`config.mk`:
```
export PLATFORM = ihp-sg13g2
export DESIGN_NAME = uart_receiver
export DESIGN_NICKNAME = d
export VERILOG_FILES = /design/src/rtl/uart_receiver.sv
export SDC_FILE = /design/constraint.sdc
export NUM_CORES = 1
export LEC_CHECK = 0
export ABC_AREA = 1
export BUFFER_PORTS_ARGS = -buffer_cell sg13g2_buf_2
export CAP_MARGIN = 20
export CELL_PAD_IN_SITES_DETAIL_PLACEMENT = 1
export CELL_PAD_IN_SITES_GLOBAL_PLACEMENT = 2
export CORE_MARGIN = 20
export CORE_UTILIZATION = 42
export CTS_BUF_LIST = sg13g2_buf_8 sg13g2_buf_16
export CTS_CLUSTER_SIZE = 4
export DETAILED_ROUTE_END_ITERATION = 12
export PLACE_DENSITY = 0.88
export SLEW_MARGIN = 20
export SYNTH_ARGS = -nofsm -noshare
export SYNTH_HDL_FRONTEND = slang
export SYNTH_SLANG_ARGS = --single-unit
```
`constraint.sdc`:
```
create_clock -name clk -period 1.5 [get_ports clk]
set_input_delay 0.15 -clock clk [delete_from_list [all_inputs] [get_ports clk]]
set_output_delay 0.15 -clock clk [all_outputs]
set_load 0.005 [all_outputs]
```
`src/rtl/uart_receiver.sv`:
```
// 8N1 UART receiver: 2-flop RxD synchronizer, mid-bit sampling FSM, single-byte holding register.
// dataReady rises 2 + HALF_CYCLES + 9*BIT_CYCLES edges after the first edge that samples RxD low.
module uart_receiver #(
    parameter int BIT_CYCLES  = 49,
    parameter int HALF_CYCLES = BIT_CYCLES / 2
) (
    input  logic       clk,
    input  logic       reset,
    input  logic       RxD,
    input  logic       readAck,
    output logic [7:0] RxData,
    output logic       dataReady,
    output logic       frameError,
    output logic       overrun,
    output logic       isBusy
);

    localparam int CNT_W = (BIT_CYCLES > 1) ? $clog2(BIT_CYCLES) : 1;
    localparam logic [CNT_W-1:0] BIT_LAST  = CNT_W'(BIT_CYCLES - 1);
    localparam logic [CNT_W-1:0] HALF_LAST = CNT_W'(HALF_CYCLES - 1);

    typedef enum logic [2:0] {
        IDLE,
        START,
        DATA,
        STOP,
        WAIT_HIGH
    } rxState_t;

    rxState_t         state, stateNext;
    logic [CNT_W-1:0] cnt, cntNext;
    logic [2:0]       bitIdx, bitIdxNext;
    logic [7:0]       shiftReg, shiftNext;
    logic [7:0]       dataNext;
    logic             readyNext, frameErrNext, overrunNext;
    logic             rxMeta, rxs;

    always_ff @(posedge clk or negedge reset) begin
        if (!reset) begin
            rxMeta     <= 1'b1;
            rxs        <= 1'b1;
            state      <= IDLE;
            cnt        <= '0;
            bitIdx     <= '0;
            shiftReg   <= '0;
            RxData     <= '0;
            dataReady  <= 1'b0;
            frameError <= 1'b0;
            overrun    <= 1'b0;
        end else begin
            rxMeta     <= RxD;
            rxs        <= rxMeta;
            state      <= stateNext;
            cnt        <= cntNext;
            bitIdx     <= bitIdxNext;
            shiftReg   <= shiftNext;
            RxData     <= dataNext;
            dataReady  <= readyNext;
            frameError <= frameErrNext;
            overrun    <= overrunNext;
        end
    end

    always_comb begin
        stateNext    = state;
        cntNext      = cnt;
        bitIdxNext   = bitIdx;
        shiftNext    = shiftReg;
        dataNext     = RxData;
        readyNext    = dataReady;
        frameErrNext = 1'b0;
        overrunNext  = 1'b0;

        if (readAck && dataReady) begin
            readyNext = 1'b0;
        end

        case (state)
            IDLE: begin
                if (!rxs) begin
                    stateNext = START;
                    cntNext   = '0;
                end
            end
            START: begin
                if (cnt == HALF_LAST) begin
                    cntNext    = '0;
                    bitIdxNext = '0;
                    stateNext  = rxs ? IDLE : DATA;
                end else begin
                    cntNext = cnt + CNT_W'(1);
                end
            end
            DATA: begin
                if (cnt == BIT_LAST) begin
                    shiftNext  = {rxs, shiftReg[7:1]};
                    cntNext    = '0;
                    bitIdxNext = bitIdx + 3'd1;
                    if (bitIdx == 3'd7) begin
                        stateNext = STOP;
                    end
                end else begin
                    cntNext = cnt + CNT_W'(1);
                end
            end
            STOP: begin
                if (cnt == BIT_LAST) begin
                    cntNext = '0;
                    if (rxs) begin
                        // A coincident ack consumes the old byte, so the new one is not an overrun.
                        dataNext    = shiftReg;
                        readyNext   = 1'b1;
                        overrunNext = dataReady && !readAck;
                        stateNext   = IDLE;
                    end else begin
                        frameErrNext = 1'b1;
                        stateNext    = WAIT_HIGH;
                    end
                end else begin
                    cntNext = cnt + CNT_W'(1);
                end
            end
            WAIT_HIGH: begin
                if (rxs) begin
                    stateNext = IDLE;
                end
            end
            default: begin
                stateNext = IDLE;
            end
        endcase
    end

    assign isBusy = (state != IDLE);

endmodule

```
[Word-level counts from Yosys, hierarchy flattened]
Cells that the tools add are included.
Operators by class
  $add $sub $neg: 2
  equality and inequality tests: 13
  muxes and demuxes: 26
  reductions and logical operators: 13
Operators by type and width (count)
  $mux W3: 9
  $mux W6: 3
  $pmux W6 S3: 1
  $pmux W3 S5: 1
  $ne A2 B2 Y1 const B: 6
  $mux W1: 10
  $add A6 B1 Y6 const B: 1
  $eq A3 B2 Y1 const B: 2
  $eq A3 B3 Y1 const B: 2
  $eq A6 B5 Y1 const B: 1
  $eq A6 B6 Y1 const B: 1
  $pmux W3 S2: 1
  $reduce_and A3 Y1: 2
  $reduce_and A6 Y1: 1
  $reduce_bool A3 Y1: 2
  $reduce_and A2 Y1: 2
  $add A3 B1 Y3 const B: 1
  $eq A3 B1 Y1 const B: 1
  $logic_not A3 Y1: 1
  $logic_and A1 B1 Y1: 2
  $mux W2: 1
  $reduce_bool A2 Y1: 1
  $reduce_or A2 Y1: 1
  $logic_not A1 Y1: 1
Storage, ports and cells
  flip-flop bits (word level): 33
  input bits: 4
  word-level logic and storage cells: 64

[Longest topological paths before layout]
Gate-level depths: netlist of the first run.
  depth in word-level cells: 5
  gate-level depth with buffers: 9
  depth with buffers taken out: 9

[Worst setup path after synthesis of the first run]
No wires, ideal clock.
  path type: reg2reg
  start: reg cnt[0]
  end: reg RxData[1]
  setup time: 0.126 ns
  arrival time: 0.751 ns
  path slack: 0.623 ns
  stages on the path, launching flop included: 8
  path buffers: 2
  cell sequence: dfrbpq_1 -> nor2_2 -> nand2_2 -> nor2_2 -> nand3_1 -> buf_4 -> buf_8 -> o21ai_1
Between the ends
  word-level cells in the longest chain between the ends: 2
RTL lines
  from (decl): RTL line 31  | logic [CNT_W-1:0] cnt, cntNext;
  from (signal assigned): RTL line 54  | cnt <= cntNext;
  $eq A6 B6 Y1: RTL line 107  | if (cnt == BIT_LAST) begin
  $reduce_and A3 Y1 (no source line)
  to (signal assigned): RTL line 57  | RxData <= dataNext;
  to (decl): RTL line 11  | output logic [7:0] RxData,
No other way between the ends.
A chain may end at the register's enable or synchronous reset.

[Worst setup path after layout of the first run]
  start: reg cnt[0]
  end: reg RxData[5]
The elaborated chain is that of the path after synthesis.

==> impl_results.md, run 1 <==
* Full die area at 0.0148 mm2
* Hold-fix buffers at CTS at 0
* Synth cell count leaders: dfrbpq_1 (33), nand2_1 (32), o21ai_1 (18)
* WL/cell at 22.6 um
* Synthesized net count at 171
* Wl on Metal2 at around 2.6 mm
* Starting utilization of the core area at 45.6%
* FF-to-FF setup slack at 0.36 ns
* VDD IR max at approximately 5.6 mV
* Final setup violation count at 0
* Die width at 122 um
* Max-fanout violation count at 0
* Num Clock Sinks at 33
* Synthesized area per cell at about 17 um2
* Worst stage delay on the critical path at between 0.2 and 0.25 ns
* Post-CTS Resized at 0
* Worst Tran Pin Value at 0.257 ns
* Number of global-route vias before repair at 1271
* Post-synth cell types at 24
* Power share of the combinational group at 16.3%
* Vias post-DR at 1162
* Detail Route Antenna Nets at 0
* Count of state elements after synthesis at 33
* Die Ht at between 100 and 150 um
* Worst r2r dst: RxData[5]
* Period minus WS final at 1.14 ns
* Diode count at 0
* Max-slew violations at 0
* P_leak at between 150 and 200 nW
* # DRC at 0
* GRT Total Usage at 4.88%
* Worst skew pair latency at roughly 0.17 ns
* Sw Share at a little under a quarter
* Worst path top cell family by delay: simple AND/OR/NAND/NOR gates
* Reg2Reg Depth at 6
* Layout Skew at between 0.002 and 0.0025 ns
* Initial antenna violation count at 0
* Tapcells at 0
* Total core area at ~0.006 mm2
* Pre-CTS setup slack at about 0.36 ns
* Status: complete, no violations
* Reported net switching power at about 0.57 mW
* Post-Syn Area at about 0.0028 mm2
* Hold WC Path Type: in2reg
* Bufs and invs on worst path at 1
* Synth area leaders: dfrbpq_1 (58%), nand2_1 (8.3%), o21ai_1 (5.8%)
* Total Neg Setup Slack at 0 ns
* Root buffer cell: buf_8
* Synthesis-to-layout area growth at 14.5%
* Slowest library cell on the worst path: nand3_1
* CTS H-tree lvls at 3
* Critical path class: reg2reg
* Reg area at 0.00162 mm2
* Reg2Reg Launch Point: cnt[0]
* Post-CTS Setup Inserts at 0
* Count leader, synth: dfrbpq_1
* Row count at 20
* Critical path cell sequence: nor2_2 > nand2_2 > nor2_2 > nand3_1 > buf_1 > o21ai_1
* CP max FO at 7
* Critical path endpoint: RxData[5]
* Setup crit start: cnt[0]
* Num CTS Buffers at 9
* Critical Path RT at 1.53 ns
* Final net count at 204
* Port Buffers at 15
* Critical path depth in cells at 6
* Placer Congestion at 0.470
* Placed insts at 189
* Syn. warnings at 1
* Yosys top cell area share at around 58%
* First-pass GRT wire length at 7.77 mm
* DRC violation total after the first TritonRoute iteration at 63
* Synth area leader: dfrbpq_1
* PnR worst setup slack at 0.357 ns
* Metal4 WL at 46 um
* # IOs at 16
* Rel. slew slack at 89.7%
* CP most frequent cell: nor2_2
* Top_reg_cell synth: dfrbpq_1
* CP Launch Type: register
* WL final at 4.62 mm
* Mapped Cells at about 170
* Pre-antenna DRT Iters at 4
* MaxCap Viol Count at 0
* Routed wl Metal3 at just under 2 mm
* Clock power share at 29.0%
* Share of the cycle needed by the critical path after routing at 76.2%
* CTS tree: built
* GR Overflow Total at 0
* Flop pwr share at 54.7%
* Final Hold Viols at 0
* Power Density at 767 mW/mm2
* Multi-input gate area at 0.00101 mm2
* Clk slew on worst S/H paths at 0.03 ns
* Final non-filler cell total at 205
* Max Fclk at a little under 900 MHz
* Detail-routed via count per cell at roughly 5.7
* Share of cells above drive strength 1 at ~22%
* Final core utilization at approximately 52%
* DP HPWL at 3.53 mm
* Fill count at 425
* RSZ-0062 raised after global routing: no
* CTS max path bufs at 2
* Largest net degree at the start of global routing at 9
* Crit path capture type: register
* Int Pwr at 1.89 mW
* Min-delay src: RxD
* Crit path arrival time at 1.17 ns
* Seq/Total Area, Yosys at 57.8%
layout by cell type, fill, tap and decap left out, types with 2 or more instances in the layout:
master,synthesis,routed
nor2b_1,2,2
nor3_1,4,4
a21oi_2,2,2
nand3_1,11,11
nand2_1,32,32
inv_2,3,3
nor2_2,6,6
dfrbpq_1,33,33
nor2_1,13,13
nand2_2,6,6
inv_1,16,23
a21oi_1,5,5
o21ai_1,18,18
nor3_2,2,2
buf_1,0,10
xnor2_1,3,3
and2_1,2,2
buf_2,0,15
buf_8,1,9
per-layer routing:
layer   vias up  global-route usage [%]  share of wire (%)
Metal4        0                       0                1.0
Metal2      521                    13.0                 57
Metal5        -                       0                  0
Metal1      635                       -                  -
Metal3        6                    7.20                 42
stage by stage:
stage / total power, mW / instance area [um2] / hold WS, ns
3_3_place_gp: 1.74 / 2950 / 0.187
5_1_grt: 2.58 / 3200 / 0.0807
6_report: 2.46 / 3200 / 0.0865
2_1_floorplan: 1.64 / 2800 / 0.184
3_5_place_dp: 1.76 / 2950 / 0.191
4_1_cts: 2.48 / 3200 / 0.0785
registers in the layout (all words and copies together) (netlist names):
signal,count
overrun,1
rxMeta,1
bitIdx,3
state,3
dataReady,1
cnt,6
shiftReg,8
rxs,1
RxData,8
frameError,1
power by group through the flow:
| stage | Clock (mW) | Combinational (mW) | Sequential (mW) |
|---|---|---|---|
| after floorplan | 0 | 0.296 | 1.34 |
| after global placement | 0 | 0.391 | 1.35 |
| after detailed placement | 0 | 0.404 | 1.35 |
| after CTS | 0.727 | 0.407 | 1.34 |
| after global routing | 0.765 | 0.464 | 1.35 |
| final | 0.712 | 0.400 | 1.34 |
final cells by class:
type / count / area share [%]
inverters: 20 / 3.74
clock inverters: 7 / 1.19
flip-flops and latches: 33 / 50.5
multi-input cells: 111 / 31.4
repair buffers: 25 / 6.52
clock buffers: 9 / 6.63
how the worst min path moves through the flow:
stage                        end  slack, ns  cells after the start
after CTS                 rxMeta       0.08                      2
after global placement       rxs       0.19                      0
after global routing      rxMeta       0.08                      2
after floorplan              rxs       0.18                      0
final                     rxMeta       0.09                      2
after detailed placement     rxs       0.19                      0
logic make-up (layout without fill, tap and decap cells):
kind of cell           count (synthesis)  count (layout)  synth area share [%]
AO/OA/AOI/OAI                         26              26                  8.89
multiplexers                           1               1                 0.649
XOR/XNOR                               4               4                  2.08
flip-flops                            33              33                  57.8
AND/OR/NAND/NOR                       80              80                  24.4
buffers and inverters                 23              61                  6.16
worst reg2reg max path: stages (launching register included):
cell and delay, ns:
dfrbpq_1 0.21, nor2_2 0.08, nand2_2 0.06, nor2_2 0.11, nand3_1 0.24, buf_1 0.19
o21ai_1 0.12
Power figures use the tool's default switching activity.
==> run 2: changes to the inputs <==
Settings changed: ABC_AREA 1 to 0, CORE_UTILIZATION 42 to 36, PLACE_DENSITY 0.88 to 0.77.
Clock period 1.5 ns to 1 ns, I/O delays scaled along.
==> run 2 against run 1 <==
  * The flow now finishes with violations (negative setup slack)
  * Sequential power increased by 52%
  * Worst setup slack lost 0.41 ns
  * Largest power group unchanged
  * Clock power grew 49%
  * Global-route usage is 0.32 points lower
  * Register-to-register slack lost 0.41 ns
==> impl_results.md, run 2 <==
* GRT Total Usage at 4.56% (-0.32 points)
* Placer Congestion at 0.461 (-1.9%)
* Rel. slew slack at 91.3% (+1.6 points)
* Total core area at 0.00719 mm2 (+17%)
* WL final at 4.85 mm (+4.9%)
* Worst skew pair latency at 0.17 ns (about the same)
* Routed wl Metal3 at 1.97 mm (+1.6%)
* Placed insts at 185 (-2.1%)
* Post-synth cell types at 26 (+8.3%)
* Number of global-route vias before repair at 1299 (+2.2%)
* CP max FO at 5 (-2)
* Critical path class: reg2reg
* Count of state elements after synthesis at 33 (unchanged)
* First-pass GRT wire length at 7.88 mm (+1.4%)
* CTS tree: built
* RSZ-0062 raised after global routing: yes
* Full die area at 0.0161 mm2 (+8.8%)
* CTS max path bufs at 2 (unchanged)
* CP Launch Type: register
* Power share of the combinational group at 17.2% (+0.9 points)
* Clk slew on worst S/H paths at 0.03 ns (about the same)
* Synth area leader: dfrbpq_1
* DRC violation total after the first TritonRoute iteration at 73 (+16%)
* Hold_ws at 0.0385 ns (-0.0479 ns)
* DP HPWL at 3.64 mm (+3.2%)
* Power Density at 1080 mW/mm2 (+41%)
* Top Registers: RxData x8, shiftReg x8, cnt x6
* Reported net switching power at 0.798 mW (+41%)
* Crit path capture type: register
* Most common cell after layout, fill and taps aside: buf_1
* P_leak at 231 nW (+31%)
* Total Neg Setup Slack at -0.818 ns (-0.818 ns)
* Layout Skew at 0.00257 ns (+0.000500 ns)
* Status: complete, but fails checks
* Int Pwr at 2.96 mW (+57%)
* Synth area leaders: dfrbpq_1 (60%), mux2_1 (11%), a21oi_1 (3.3%)
* Num CTS Buffers at 9 (unchanged)
* Synthesized net count at 141 (-18%)
* Share of the cycle needed by the critical path after routing at 105% (+29 points)
* Syn. warnings at 1 (unchanged)
* Root buffer cell: buf_8
* Starting utilization of the core area at 37.8% (-7.8 points)
* Sw Share at 21.3% (-1.9 points)
* Seq/Total Area, Yosys at 59.6% (+1.7 points)
* Diode count at 0 (unchanged)
* Max-slew violations at 0 (unchanged)
* Vias post-DR at 1225 (+5.4%)
* Critical Path RT at 1.05 ns (-0.48 ns)
* PnR worst setup slack at -0.0542 ns (-0.411 ns)
* Most frequent cells in the layout: buf_1 (32), dfrbpq_1 (30), buf_2 (28)
* Final Hold Viols at 0 (unchanged)
* Fill count at 485 (+14%)
* WL/cell at 23.1 um (+2.4%)
* # DRC at 0 (unchanged)
* Hold WC Path Type: in2reg
* Setup crit start: cnt[3]
* Die width at 127 um (+4.3%)
* Wl on Metal2 at 2.70 mm (+2.5%)
* Reg2Reg Launch Point: cnt[3]
* Max Fclk at 949 MHz (+8.4%)
* Yosys top cell area share at 59.6% (+1.7 points)
* Metal4 WL at 173 um (+280%)
* Post-Syn Area at 0.00271 mm2 (-2.9%)
* Top_reg_cell synth: dfrbpq_1
* Mapped Cells at 137 (-18%)
* VDD IR max at 5.41 mV (-2.8%)
* GR Overflow Total at 0 (unchanged)
* Detail-routed via count per cell at 5.83 (+2.9%)
* MaxCap Viol Count at 0 (unchanged)
* CTS H-tree lvls at 3 (unchanged)
* Initial antenna violation count at 0 (unchanged)
* Crit path arrival time at 1.10 ns (-0.07 ns)
* Max-fanout violation count at 0 (unchanged)
* Worst Tran Pin Value at 0.218 ns (-0.0395 ns)
* Count leader, synth: dfrbpq_1
* Flop pwr share at 54.5% (-0.2 points)
* Share of cells above drive strength 1 at 22.9% (+0.91 points)
* Final non-filler cell total at 210 (+2.4%)
* Row count at 22 (+10%)
* Period minus WS final at 1.05 ns (-0.0888 ns)
* Synthesized area per cell at 19.8 um2 (+18%)
* Synthesis-to-layout area growth at 28.1%
* Synth cell count leaders: dfrbpq_1 (33), mux2_1 (17), a21oi_1 (10), nand2_1 (10), o21ai_1 (9)
* Num Clock Sinks at 33 (unchanged)
* Pre-antenna DRT Iters at 4 (unchanged)
* Largest net degree at the start of global routing at 9 (unchanged)
* Detail Route Antenna Nets at 0 (unchanged)
* Final setup violation count at 21 (+21)
* Failing checks: negative setup slack
* Port Buffers at 15 (unchanged)
* Final net count at 209 (+2.5%)
* Tapcells at 0 (unchanged)
* Clock power share at 28.3% (-0.7 points)
* Die Ht at 127 um (+4.3%)
* Min-delay src: RxD
* # IOs at 16 (unchanged)
[run 2: critical path: stages (launching register included)]
cell	delay (ns)
dfrbpq_2	0.18
nand3b_1	0.16
nor3_2	0.15
nand3_1	0.15
buf_2	0.14
mux2_1	0.15
[run 2: final timing paths]
check	to	slack (ns)	cells after the start
setup / recovery	RxData[3]	-0.05	5
setup reg to reg	RxData[3]	-0.05	5
max in group asynchronous	dataReady	0.56	2
hold reg to reg	rxs	0.20	0
hold / removal	rxMeta	0.04	2
min in group asynchronous	shiftReg[5]	0.15	1
[run 2: kinds of logic (layout without fill, tap and decap cells)]
kind of cell | count (synthesis) | after routing | synth area share [%]
AOI/OAI and AO/OA | 24 | 24 | 8.62
xor gates and xnor gates | 1 | 1 | 0.535
buffers and inverters | 12 | 85 | 3.07
DFF | 33 | 33 | 59.6
muxes | 17 | 17 | 11.4
and+or+nand+nor | 50 | 50 | 16.8
[run 2: power groups by stage]
stage	Clock [mW]	Combinational [mW]	Sequential [mW]
2_1_floorplan	0	0.316	2.06
3_3_place_gp	0	0.586	2.03
3_5_place_dp	0	0.601	2.05
4_1_cts	1.09	0.609	2.03
5_1_grt	1.13	0.720	2.06
6_report	1.06	0.646	2.04
[run 2: final cells by class]
cell class              count  area (um2)  area share, %
flip-flops and latches     33        1620           46.7
repair buffers             62         524           15.1
inverters                   7        38.1           1.10
clock inverters             7        38.1           1.10
multi-input cells          92        1040           30.0
clock buffers               9         212           6.11
[run 2: per-stage QoR]
stage	utilization (%)	cell area (um2)	total power, mW	setup slack, ns
2_1_floorplan	-	2710	2.38	0.0251
3_3_place_gp	43.3	3110	2.62	-0.0261
3_5_place_dp	43.3	3110	2.65	-0.0535
4_1_cts	47.3	3400	3.73	-0.0730
5_1_grt	48.4	3480	3.91	-0.102
6_report	48.4	3480	3.75	-0.0542
[run 2: metal layers]
| layer | GRT usage (%) | vias up | part of all wire [%] |
|---|---|---|---|
| Metal1 | - | 650 | - |
| Metal3 | 6.76 | 16 | 41 |
| Metal5 | 0 | - | 0 |
| Metal4 | 0 | 0 | 3.6 |
| Metal2 | 12.2 | 559 | 56 |
[run 2: timing repair]
| action | in CTS | in global routing |
|---|---|---|
| hold buffers | 0 | 0 |
| pin swaps | 3 | 8 |
| gates resized for setup | 1 | 13 |
| setup buffers | 5 | 4 |
| setup endpoints to repair | 18 | 29 |
==> run 3: changes to the inputs <==
Settings changed: CTS_BUF_LIST sg13g2_buf_8 sg13g2_buf_16 to default.
==> run 3 against run 2 <==
  * The run still ends with negative setup slack unresolved
  * Routed wire length is 1.6% higher
  * Sequential share of layout area is 0.45 points higher
  * Core utilization is 0.40 points lower
  * Critical path depth is 1 higher
  * Power is 9.5% lower
  * Clock skew is 0.0019 ns higher
  * Worst setup slack worse by 0.012 ns
  * Clock-buffer cell count stayed put
  * Global-route usage hardly changed
  * Largest power group unchanged
  * Highest routed layer unchanged
==> impl_results.md, run 3 (synthesis gave the netlist of run 2 again) <==
* VDD IR max at 5.85 mV (+8.1%)
* Detail Route Antenna Nets at 0 (unchanged)
* DP HPWL at 3.64 mm (unchanged)
* FF-to-FF setup slack at -0.07 ns (about the same)
* Max-fanout violation count at 0 (unchanged)
* CP max FO at 8 (+3)
* Hold_ws at 0.0698 ns (+0.0312 ns)
* Critical Path RT at 1.10 ns (+0.05 ns)
* First-pass GRT wire length at 8.04 mm (+2.0%)
* # DRC at 0 (unchanged)
* Row count at 22 (unchanged)
* GRT Total Usage at 4.55% (-0.0064 points)
* Worst path top cell family by delay: buffers and inverters
* Port Buffers at 15 (unchanged)
* CP Launch Type: register
* Critical path cell sequence: nand3b_1 > buf_1 > nor4_2 > buf_2 > buf_8 > mux2_1
* Die Ht at 127 um (unchanged)
* Worst skew pair latency at 0.22 ns (+0.05 ns)
* # IOs at 16 (unchanged)
* Final setup violation count at 23 (+9.5%)
* CTS tree: built
* Flop pwr share at 60.1% (+5.6 points)
* Crit path capture type: register
* Final net count at 211 (+0.96%)
* RSZ-0062 raised after global routing: yes
* Failing checks: negative setup slack
* Int Pwr at 2.65 mW (-10%)
* Tapcells at 0 (unchanged)
* Critical path depth in cells at 6 (+1)
* Worst stage delay on the critical path at 0.19 ns (about the same)
* Reg2Reg Depth at 6 (+1)
* Clk slew on worst S/H paths at 0.04 ns (about the same)
* Reported net switching power at 0.748 mW (-6.3%)
* Min-delay src: readAck
* Slowest library cell on the worst path: dfrbpq_2
* Critical path endpoint: shiftReg[7]
* Power Density at 985 mW/mm2 (-8.8%)
* WL final at 4.93 mm (+1.6%)
* Num CTS Buffers at 9 (unchanged)
* Total core area at 0.00719 mm2 (unchanged)
* Rel. slew slack at 91.1% (-0.24 points)
* Layout Skew at 0.00448 ns (+0.00192 ns)
* GR Overflow Total at 0 (unchanged)
* Worst Tran Pin Value at 0.224 ns (+0.00590 ns)
* Critical path class: reg2reg
* DRC violation total after the first TritonRoute iteration at 53 (-27%)
* Multi-input gate area at 0.00106 mm2 (+1.9%)
* MaxCap Viol Count at 0 (unchanged)
* CTS max path bufs at 2 (unchanged)
* Final Cell Area at 0.00345 mm2 (-0.84%)
* Status: complete, but fails checks
* Die width at 127 um (unchanged)
* Power share of the combinational group at 20.3% (+3.1 points)
* Synthesis-to-layout area growth at 27.0%
* Sw Share at 22.0% (+0.76 points)
* P_leak at 232 nW (+0.24%)
* CTS H-tree lvls at 3 (unchanged)
* Bufs and invs on worst path at 3 (+2)
* Reg area at 0.00162 mm2 (+0.11%)
* Pre-CTS setup slack at -0.0535 ns (unchanged)
* Largest net degree at the start of global routing at 9 (unchanged)
* Placer Congestion at 0.461 (unchanged)
* Worst r2r dst: shiftReg[7]
* Initial antenna violation count at 0 (unchanged)
* Top Registers: RxData x8, shiftReg x8, cnt x6
* Max Fclk at 938 MHz (-1.1%)
* Fill count at 493 (+1.6%)
* Root buffer cell: buf_4
* Period minus WS final at 1.07 ns (+0.0119 ns)
* PnR worst setup slack at -0.0661 ns (-0.0119 ns)
* Share of the cycle needed by the critical path after routing at 107% (+1.2 points)
* Num Clock Sinks at 33 (unchanged)
* Number of global-route vias before repair at 1325 (+2.0%)
* Detail-routed via count per cell at 5.68 (-2.6%)
* Setup crit start: cnt[3]
* WL/cell at 23.2 um (+0.67%)
* Vias post-DR at 1205 (-1.6%)
* Max-slew violations at 0 (unchanged)
* Placed Area at 0.00311 mm2 (unchanged)
* Final Hold Viols at 0 (unchanged)
* Reg2Reg Launch Point: cnt[3]
* Full die area at 0.0161 mm2 (unchanged)
* Diode count at 0 (unchanged)
* Hold WC Path Type: in2reg
* Clock power share at 19.6% (-8.7 points)
* Starting utilization of the core area at 37.8% (unchanged)
* Share of cells above drive strength 1 at 24.1% (+1.2 points)
* Pre-antenna DRT Iters at 4 (unchanged)
* Most common cell after layout, fill and taps aside: buf_1
* Most frequent cells in the layout: buf_1 (34), dfrbpq_1 (29), buf_2 (27)
* Crit path arrival time at 1.17 ns (+0.07 ns)
* Worst hold path depth at 3 (+1)
## run 3: area by class of cell
class | instances | share of cell area (%)
clock buffers | 9 | 3.79
clock inverters | 7 | 1.11
inverters | 7 | 1.11
multi-input cells | 92 | 30.8
flip-flops and latches | 33 | 47.1
repair buffers | 64 | 16.1
## run 3: worst register-to-register path, delay by kind of cell, from the launching register on
family	cells	stage delay (ns)
muxes	1	0.16
buffers and inverters	3	0.32
DFF	1	0.19
and+or+nand+nor	2	0.28
## run 3: how the worst min path moves through the flow
stage / end / slack [ns]
final: overrun / 0.07
after global routing: overrun / 0.07
after CTS: overrun / 0.06
after detailed placement: rxs / 0.19
after global placement: rxs / 0.18
after floorplan: rxMeta / 0.15
## run 3: stage by stage
step | util (%) | cells | TNS, ns | power, mW
6_report | 48.0 | 212 | -0.961 | 3.40
5_1_grt | 48.0 | 212 | -2.33 | 3.57
4_1_cts | 47.1 | 211 | -0.982 | 3.36
3_5_place_dp | 43.3 | 185 | -0.633 | 2.65
3_3_place_gp | 43.3 | 185 | -0.183 | 2.62
2_1_floorplan | - | 137 | 0 | 2.38
## run 3: layer usage
layer	vias up	GRT usage [%]	routed length, um
Metal1	655	-	-
Metal2	537	11.9	2890
Metal3	13	6.96	1970
Metal4	0	0	66
Metal5	-	0	0
## run 3: power by group through the flow
stage	clock network [mW]	logic, mW	registers (mW)
floorplan	0	0.316	2.06
global placement	0	0.586	2.03
detailed placement	0	0.601	2.05
CTS	0.687	0.642	2.03
global route	0.739	0.774	2.05
finish	0.666	0.690	2.04
## run 3: repair_timing
item,in CTS,in global routing
hold buffers,1,0
endpoints found under the setup margin,19,30
pin swaps,4,10
resized for setup,5,14
endpoints found under the hold margin,1,0
setup buffers,9,1
